--- src/rtl/stack_bus_upstream_arbiter_if.sv ---
// Upstream stack-bus bundle: NUM_PORTS PE-side request lanes plus one shared manager-side lane.
// slave is the arbiter's view; master is the view of the PEs and manager around it.
interface stack_bus_upstream_arbiter_if #(
  parameter int NUM_PORTS  = 4,
  parameter int DATA_WIDTH = 64,
  parameter int CNTL_WIDTH = 2
);
  logic [NUM_PORTS-1:0]            req_valid;
  logic [NUM_PORTS*CNTL_WIDTH-1:0] req_cntl;
  logic [NUM_PORTS*DATA_WIDTH-1:0] req_data;
  logic [NUM_PORTS-1:0]            req_ready;
  logic                            out_valid;
  logic [CNTL_WIDTH-1:0]           out_cntl;
  logic [DATA_WIDTH-1:0]           out_data;
  logic                            out_ready;

  modport slave (
    input  req_valid, req_cntl, req_data, out_ready,
    output req_ready, out_valid, out_cntl, out_data
  );

  modport master (
    output req_valid, req_cntl, req_data, out_ready,
    input  req_ready, out_valid, out_cntl, out_data
  );
endinterface

--- src/rtl/stack_bus_upstream_arbiter.sv ---
// Packet-granular round-robin arbiter sharing one upstream stack-bus lane between
// NUM_PORTS PE requesters; the manager-side beat is fully registered.
module stack_bus_upstream_arbiter #(
  parameter int NUM_PORTS     = 4,
  parameter int DATA_WIDTH    = 64,
  parameter int CNTL_WIDTH    = 2,
  parameter int PORT_ID_WIDTH = 2
) (
  input  logic                         clk,
  input  logic                         reset_poweron,
  stack_bus_upstream_arbiter_if.slave  bus,
  output logic [PORT_ID_WIDTH-1:0]     grant_id,
  output logic                         busy,
  output logic [15:0]                  pkt_count,
  output logic                         err_protocol
);
  localparam int SOP_BIT = 0;
  localparam int EOP_BIT = 1;

  typedef enum logic {IDLE, XFER} state_t;

  state_t                   state_q, state_d;
  logic [PORT_ID_WIDTH-1:0] rr_ptr_q, rr_ptr_d;
  logic [PORT_ID_WIDTH-1:0] grant_id_q, grant_id_d;
  logic                     out_valid_q, out_valid_d;
  logic [CNTL_WIDTH-1:0]    out_cntl_q, out_cntl_d;
  logic [DATA_WIDTH-1:0]    out_data_q, out_data_d;
  logic [15:0]              pkt_count_q, pkt_count_d;
  logic                     err_q, err_d;
  logic                     first_beat_q, first_beat_d;

  logic [NUM_PORTS-1:0]     eligible;
  logic [NUM_PORTS-1:0]     bad_start;
  logic                     any_eligible;
  logic [PORT_ID_WIDTH-1:0] rr_winner;
  logic                     sel_valid;
  logic [CNTL_WIDTH-1:0]    sel_cntl;
  logic [DATA_WIDTH-1:0]    sel_data;
  logic                     lane_free;
  logic                     accept;
  logic [NUM_PORTS-1:0]     req_ready;
  logic [PORT_ID_WIDTH-1:0] next_ptr;

  always_comb begin
    eligible  = '0;
    bad_start = '0;
    for (int i = 0; i < NUM_PORTS; i++) begin
      eligible[i]  = bus.req_valid[i] &&  bus.req_cntl[i*CNTL_WIDTH + SOP_BIT];
      bad_start[i] = bus.req_valid[i] && !bus.req_cntl[i*CNTL_WIDTH + SOP_BIT];
    end
  end

  // Walk offsets from farthest to nearest so the port closest to rr_ptr is written last and wins.
  always_comb begin
    any_eligible = 1'b0;
    rr_winner    = rr_ptr_q;
    for (int k = NUM_PORTS - 1; k >= 0; k--) begin
      for (int i = 0; i < NUM_PORTS; i++) begin
        if (((int'(rr_ptr_q) + k) % NUM_PORTS) == i && eligible[i]) begin
          any_eligible = 1'b1;
          rr_winner    = PORT_ID_WIDTH'(i);
        end
      end
    end
  end

  always_comb begin
    sel_valid = 1'b0;
    sel_cntl  = '0;
    sel_data  = '0;
    for (int i = 0; i < NUM_PORTS; i++) begin
      if (grant_id_q == PORT_ID_WIDTH'(i)) begin
        sel_valid = bus.req_valid[i];
        sel_cntl  = bus.req_cntl[i*CNTL_WIDTH +: CNTL_WIDTH];
        sel_data  = bus.req_data[i*DATA_WIDTH +: DATA_WIDTH];
      end
    end
  end

  assign lane_free = !out_valid_q || bus.out_ready;
  assign accept    = (state_q == XFER) && sel_valid && lane_free;
  assign next_ptr  = (grant_id_q == PORT_ID_WIDTH'(NUM_PORTS - 1)) ? '0
                                                                    : grant_id_q + PORT_ID_WIDTH'(1);

  always_comb begin
    req_ready = '0;
    if (state_q == XFER) begin
      for (int i = 0; i < NUM_PORTS; i++) begin
        if (grant_id_q == PORT_ID_WIDTH'(i)) req_ready[i] = lane_free;
      end
    end
  end

  always_comb begin
    state_d      = state_q;
    rr_ptr_d     = rr_ptr_q;
    grant_id_d   = grant_id_q;
    out_valid_d  = out_valid_q;
    out_cntl_d   = out_cntl_q;
    out_data_d   = out_data_q;
    pkt_count_d  = pkt_count_q;
    err_d        = err_q;
    first_beat_d = first_beat_q;

    // The held beat drains in either state; a newly accepted beat overrides this below.
    if (bus.out_ready) out_valid_d = 1'b0;

    case (state_q)
      IDLE: begin
        if (|bad_start) err_d = 1'b1;
        if (any_eligible) begin
          grant_id_d   = rr_winner;
          first_beat_d = 1'b1;
          state_d      = XFER;
        end
      end
      XFER: begin
        if (accept) begin
          out_valid_d  = 1'b1;
          out_cntl_d   = sel_cntl;
          out_data_d   = sel_data;
          first_beat_d = 1'b0;
          if (!first_beat_q && sel_cntl[SOP_BIT]) err_d = 1'b1;
          if (sel_cntl[EOP_BIT]) begin
            state_d     = IDLE;
            rr_ptr_d    = next_ptr;
            pkt_count_d = pkt_count_q + 16'd1;
          end
        end
      end
      default: state_d = IDLE;
    endcase
  end

  always_ff @(posedge clk or posedge reset_poweron) begin
    if (reset_poweron) begin
      state_q      <= IDLE;
      rr_ptr_q     <= '0;
      grant_id_q   <= '0;
      out_valid_q  <= 1'b0;
      out_cntl_q   <= '0;
      out_data_q   <= '0;
      pkt_count_q  <= '0;
      err_q        <= 1'b0;
      first_beat_q <= 1'b0;
    end else begin
      state_q      <= state_d;
      rr_ptr_q     <= rr_ptr_d;
      grant_id_q   <= grant_id_d;
      out_valid_q  <= out_valid_d;
      out_cntl_q   <= out_cntl_d;
      out_data_q   <= out_data_d;
      pkt_count_q  <= pkt_count_d;
      err_q        <= err_d;
      first_beat_q <= first_beat_d;
    end
  end

  assign bus.req_ready = req_ready;
  assign bus.out_valid = out_valid_q;
  assign bus.out_cntl  = out_cntl_q;
  assign bus.out_data  = out_data_q;
  assign grant_id      = grant_id_q;
  assign busy          = (state_q == XFER);
  assign pkt_count     = pkt_count_q;
  assign err_protocol  = err_q;
endmodule

--- src/flat_wrapper.sv ---
// flat-port wrapper written by rule: the top's interface ports become plain ports
module stack_bus_upstream_arbiter_flat 
#(
  parameter int NUM_PORTS     = 4,
  parameter int DATA_WIDTH    = 64,
  parameter int CNTL_WIDTH    = 2,
  parameter int PORT_ID_WIDTH = 2
)
  (clk, reset_poweron, grant_id, busy, pkt_count, err_protocol, bus_req_valid, bus_req_cntl, bus_req_data, bus_out_ready, bus_req_ready, bus_out_valid, bus_out_cntl, bus_out_data);
  stack_bus_upstream_arbiter_if #(.NUM_PORTS(NUM_PORTS), .DATA_WIDTH(DATA_WIDTH), .CNTL_WIDTH(CNTL_WIDTH)) bus_i ();
  input  logic clk;
  input  logic reset_poweron;
  output logic [PORT_ID_WIDTH-1:0] grant_id;
  output logic busy;
  output logic [15:0] pkt_count;
  output logic err_protocol;
  input wire logic [$bits(bus_i.req_valid)-1:0] bus_req_valid;
  input wire logic [$bits(bus_i.req_cntl)-1:0] bus_req_cntl;
  input wire logic [$bits(bus_i.req_data)-1:0] bus_req_data;
  input wire logic [$bits(bus_i.out_ready)-1:0] bus_out_ready;
  output wire logic [$bits(bus_i.req_ready)-1:0] bus_req_ready;
  output wire logic [$bits(bus_i.out_valid)-1:0] bus_out_valid;
  output wire logic [$bits(bus_i.out_cntl)-1:0] bus_out_cntl;
  output wire logic [$bits(bus_i.out_data)-1:0] bus_out_data;
  assign bus_i.req_valid = bus_req_valid;
  assign bus_i.req_cntl = bus_req_cntl;
  assign bus_i.req_data = bus_req_data;
  assign bus_i.out_ready = bus_out_ready;
  assign bus_req_ready = bus_i.req_ready;
  assign bus_out_valid = bus_i.out_valid;
  assign bus_out_cntl = bus_i.out_cntl;
  assign bus_out_data = bus_i.out_data;
  stack_bus_upstream_arbiter #(.NUM_PORTS(NUM_PORTS), .DATA_WIDTH(DATA_WIDTH), .CNTL_WIDTH(CNTL_WIDTH), .PORT_ID_WIDTH(PORT_ID_WIDTH)) u_core (.clk(clk), .reset_poweron(reset_poweron), .bus(bus_i), .grant_id(grant_id), .busy(busy), .pkt_count(pkt_count), .err_protocol(err_protocol));
endmodule
--- config.mk ---
export PLATFORM = ihp-sg13g2
export DESIGN_NAME = stack_bus_upstream_arbiter_flat
export DESIGN_NICKNAME = d
export VERILOG_FILES = /design/src/rtl/stack_bus_upstream_arbiter_if.sv /design/src/rtl/stack_bus_upstream_arbiter.sv /design/src/flat_wrapper.sv
export SDC_FILE = /design/constraint.sdc
export NUM_CORES = 1
export LEC_CHECK = 0
export ABC_AREA = 1
export BUFFER_PORTS_ARGS = -buffer_cell sg13g2_buf_2
export CAP_MARGIN = 40
export CORE_ASPECT_RATIO = 0.6
export CORE_MARGIN = 24
export CORE_UTILIZATION = 40
export CTS_BUF_LIST = sg13g2_buf_4 sg13g2_buf_8 sg13g2_buf_16
export CTS_CLUSTER_DIAMETER = 100
export DETAILED_ROUTE_END_ITERATION = 8
export PLACE_DENSITY = 0.83
export SLEW_MARGIN = 30
export SYNTH_ARGS = -nofsm -noshare
export SYNTH_HDL_FRONTEND = slang
export SYNTH_SLANG_ARGS = --single-unit
--- constraint.sdc ---
create_clock -name clk -period 2.3 [get_ports clk]
set_input_delay 0.69 -clock clk [delete_from_list [all_inputs] [get_ports clk]]
set_output_delay 0.69 -clock clk [all_outputs]
set_load 0.05 [all_outputs]
After elaboration in Yosys (flattened, before gate mapping) --
Index checks and enable logic that the tools add are counted.
Word-level totals: output and inout bits 91, register bits 90, word-level logic and storage cells 149
Cells by class: add/sub/neg operators 5, reduce and logical (&&, ||, !) cells 48, eq/ne operators 19, bitwise operators 4, multiplexer cells 64
Operators with widths (number):
- 64-bit two-way mux | 4
- 32-bit logical NOT | 4
- 2-bit two-way mux | 21
- 1-bit two-way mux | 35
- 1-bit logical AND | 27
- 3-bit equality test (second input constant) | 6
- 16-bit by 1-bit adder with 16-bit output (second input constant) | 1
- 3-bit by 2-bit equality test with 1-bit output (second input constant) | 3
- 2-bit equality test (second input constant) | 4
- 1-bit logical NOT | 6
- 1-bit one-hot mux with 2 select lines | 3
- 2-bit AND reduction | 3
- 3-bit AND reduction | 2
- 2-bit OR reduction | 3
- 2-bit by 1-bit adder with 2-bit output (second input constant) | 2
- 2-bit adder (second input constant) | 2
- 2-bit by 1-bit equality test with 1-bit output (second input constant) | 2
- 4-bit two-way mux | 1
- 2-bit by 1-bit != test with 1-bit output (second input constant) | 2
- 2-bit != test (second input constant) | 2
- 4-bit OR reduction | 1
- 1-bit AND (first input constant) | 3
- 2-bit logical NOT | 1
- 1-bit logical OR | 1
- 1-bit NOT | 1

Logic depth before layout (Yosys ltp) --
depth in word-level cells 23, mapped depth 11, gate-level depth less buffers 9

Worst setup path after synthesis --
Ideal clock, no wire load.
path kind register -> output, start reg u_core.grant_id_q[0], in the netlist u_core.grant_id[0], end out bus_req_ready[1], required time 1610 ps, cell stages (with the launch flop) 7, slack 359 ps, data arrival time 1251 ps, cell sequence dfrbpq_1 buf_8 inv_1 nor2_2 buf_2 buf_1 nor2b_1
On the way: word-level cells in the longest chain between the ends 3
RTL lines:
- start, declared | line stack_bus_upstream_arbiter.sv:24 | logic [PORT_ID_WIDTH-1:0] grant_id_q, grant_id_d;
- start signal, assigned | line stack_bus_upstream_arbiter.sv:149 | grant_id_q <= grant_id_d;
- 2-bit by 1-bit equality test with 1-bit output | line stack_bus_upstream_arbiter.sv:89 | if (grant_id_q == PORT_ID_WIDTH'(i)) req_ready[i] = lane_free;
- 1-bit two-way mux | line stack_bus_upstream_arbiter.sv:89
- 4-bit two-way mux | line stack_bus_upstream_arbiter.sv:87 | if (state_q == XFER) begin
- end, declared | line flat_wrapper.sv:21 | output wire logic [$bits(bus_i.req_ready)-1:0] bus_req_ready;
Every way passes these cells.

Final worst setup path --
start in bus_out_ready, end out bus_req_ready[1]
On the way: word-level cells in the longest chain between the ends 3
RTL lines:
- start, declared | line flat_wrapper.sv:20 | input wire logic [$bits(bus_i.out_ready)-1:0] bus_out_ready;
- 1-bit logical OR | line stack_bus_upstream_arbiter.sv:80 | assign lane_free = !out_valid_q || bus.out_ready;
- 1-bit two-way mux | line stack_bus_upstream_arbiter.sv:89
- 4-bit two-way mux | line stack_bus_upstream_arbiter.sv:87
Every way passes these cells.

==> impl_metrics.tcl <==
set metrics [dict create \
    status "finished with violations" \
    failed_checks "max-fanout violations" \
    worst_pin_slew_ns 0.332 \
    period_needed_ns 1.98 \
    ys.warnings.count 1 \
    std_cell_rows 29 \
    ir_drop_mv 21.1 \
    synth_cells 529 \
    cts_resized 0 \
    critPathLaunchType "primary input" \
    p_leak_nw 590 \
    placed_cells 927 \
    pin_count 362 \
    timing.final.crit_share_pct 85.9 \
    overflow 0 \
    start_util_pct 42.2 \
    drc_errors 0 \
    synth_nets 800 \
    clkTransAtPathRegs_ns 0.03 \
    cap_violations 0 \
    syn-cell-area_um2 8870 \
    tap_cells 0 \
    wl_metal3_um 15800 \
    cts_made_buffers 17 \
    cts_tree "built" \
    critPathBufInv 2 \
    grt_max_degree 17 \
    nNetsFinal 1217 \
    clk_path_buf_depth 2 \
    syn_to_final_growth_pct 47.9 \
    clock_latency_ns 0.29 \
    dr_wl_metal4_um 903 \
    cellPowerDensity_nw_per_um2 641 \
    vias 5777 \
    die_area_um2 39300 \
    drv_fanout 1 \
    wl_um 32800 \
    hold_path_class "flip-flop to flip-flop" \
    syn_area_per_cell_um2 16.8 \
    clock.fmax_mhz 506 \
    synth_top_area_cell "dfrbpq_1" \
    drtAntennaViolNets 0 \
    drive_above_1_share_pct 42.1 \
    cpMostUsedCell "buf_2" \
    drt-initial-drc-count 344 \
    grt_pass1_wl_um 46700 \
    final-setup-viol-count 0 \
    synthFlopType "dfrbpq_1" \
    metal2_length_um 16000 \
    critPathMaxFanout 5 \
    cp_data_arrival_time_ns 1.29 \
    synthTopCellsByCount "134 x a22oi_1, 90 x dfrbpq_1, 71 x a21oi_1" \
    antenna_found_initial 0 \
    hold_viol 0 \
    drv_slew 0 \
    postCtsSetupRepairBufs 0 \
    cp_top_family "compound AO/OA/AOI/OAI gates" \
    die_height_um 163 \
    routedWlPerCell_um 34.5 \
    cts_root_buf "buf_8" \
    die_w_um 240 \
    stdcell_count 950 \
    synth_seq_area_share_pct 49.7 \
    synth_top_area_share_pct 49.7 \
    synthTopCellsByArea "dfrbpq_1 50%, a22oi_1 16%, a21o_1 9.6%" \
    cts-hold-fix-buffers 0 \
    grt_use_total_pct 10.7 \
    coreArea_um2 21000 \
    first_pass_iters 4 \
    critPathCaptureType "output port" \
    reg2reg_setup_slack_ns 0.58 \
    tns_ns 0 \
    fillCellCount 1109 \
    rsz0062_at_grt "no" \
    cpMaxStageDelayCell "o21ai_1" \
    yosysUniqueCellTypes 24 \
    grt_pass1_vias 6207 \
    relSlewSlack_pct 86.8 \
    gp_congestion 0.640 \
    yosys_register_bits 90 \
    io_buffers 361 \
    dp_hpwl_um 28300 \
    clock-sinks 90 \
    yosysMostFrequentCell "a22oi_1" \
    slowest_delay_ns 0.28 \
    finClkSkew_ns 0.00319 \
    path_cells "buf_2 -> o21ai_1 -> nor2b_1 -> buf_2" \
    critPathRequiredTime_ns 1.61 \
    drt-vias-per-instance 6.08 \
    diodes 0 \
    htreeDepth 4 \
    crit_type "primary input to output port" \
]
[power breakdown]
| group | switching, mW | internal, mW | total (mW) |
|---|---|---|---|
| registers | 0.235 | 3.00 | 3.24 |
| clock network | 0.479 | 1.05 | 1.53 |
| logic | 2.44 | 1.21 | 3.65 |
[metal layers]
| layer | vias up | global-route usage [%] | part of all wire [%] |
|---|---|---|---|
| Metal1 | 2903 | - | - |
| Metal2 | 2727 | 24.5 | 49 |
| Metal3 | 145 | 18.7 | 48 |
| Metal4 | 2 | 0 | 2.8 |
| Metal5 | - | 0 | 0.13 |
[placed cells by master, fill, tap and decap left out]
master    instances
a21o_1           67
a21oi_1          71
a22oi_1         134
buf_1            75
buf_16           16
buf_2           368
buf_8             2
dfrbpq_1         90
inv_1            30
inv_2             2
inv_4             1
mux2_1            1
nand2_1          29
nand3_1          11
nand4_1           2
nor2_1            8
nor2_2            6
nor2b_1           5
nor2b_2           1
nor3_1            1
nor3_2            4
o21ai_1          12
xnor2_1          11
xor2_1            3
[flip-flops by register name, summed over array words and instances (netlist names)]
register and count:
u_core.bus.out_cntl 2, u_core.bus.out_data 64, u_core.bus.out_valid 1, u_core.busy 1
u_core.err_protocol 1, u_core.first_beat_q 1, u_core.grant_id 2, u_core.pkt_count 16
u_core.rr_ptr_q 2
[final timing paths]
check                                                      endpoint                       startpoint  depth (start not counted)
min in group asynchronous       u_core.bus.out_data[57]$_DFFE_PP0P_                    reset_poweron                          2
worst min-delay path                u_core.err_protocol$_DFFE_PP0P_  u_core.first_beat_q$_DFFE_PP0P_                          1
worst max register to register  u_core.bus.out_data[46]$_DFFE_PP0P_   u_core.grant_id[0]$_DFFE_PP0P_                          9
max in group asynchronous       u_core.bus.out_data[34]$_DFFE_PP0P_                    reset_poweron                          4
worst max-delay path                               bus_req_ready[1]                    bus_out_ready                          4
worst min register to register      u_core.err_protocol$_DFFE_PP0P_  u_core.first_beat_q$_DFFE_PP0P_                          1
[worst reg2reg max path, stage by stage, from the launching register on]
cell and delay, ns:
dfrbpq_1 0.31, inv_1 0.12, nor2_2 0.14, buf_1 0.18, buf_1 0.18, buf_1 0.16
buf_1 0.18, a22oi_1 0.11, a21oi_1 0.12, a21o_1 0.10
[through the flow]
stage	hold WS [ns]	area [um^2]	power (mW)	utilization, %	worst slack [ns]
2_1_floorplan	0.257	8870	5.65	-	0.359
3_3_place_gp	0.283	12300	6.81	58.6	0.351
6_report	0.290	13100	8.42	62.4	0.324
5_1_grt	0.303	13100	8.80	62.4	0.210
3_5_place_dp	0.284	12300	6.87	58.6	0.338
4_1_cts	0.281	13100	8.41	62.4	0.309
[kinds of logic (layout without fill, tap and decap cells)]
group	Yosys count	in the layout	share of synthesized area, %
XOR/XNOR	14	14	2.29
buffers and inverters	73	494	6.67
multiplexers	1	1	0.205
AND/OR/NAND/NOR	67	67	6.63
flip-flops	90	90	49.7
AO/OA/AOI/OAI	284	284	34.5
[cell type report]
type	count	area [um^2]	area share, %
clock inverters	6	32.7	0.249
inverters	27	156	1.19
flip-flops and latches	90	4410	33.6
multi-input cells	366	3870	29.5
clock buffers	17	749	5.71
repair buffers	444	3910	29.8
Power figures use the tool's default switching activity.
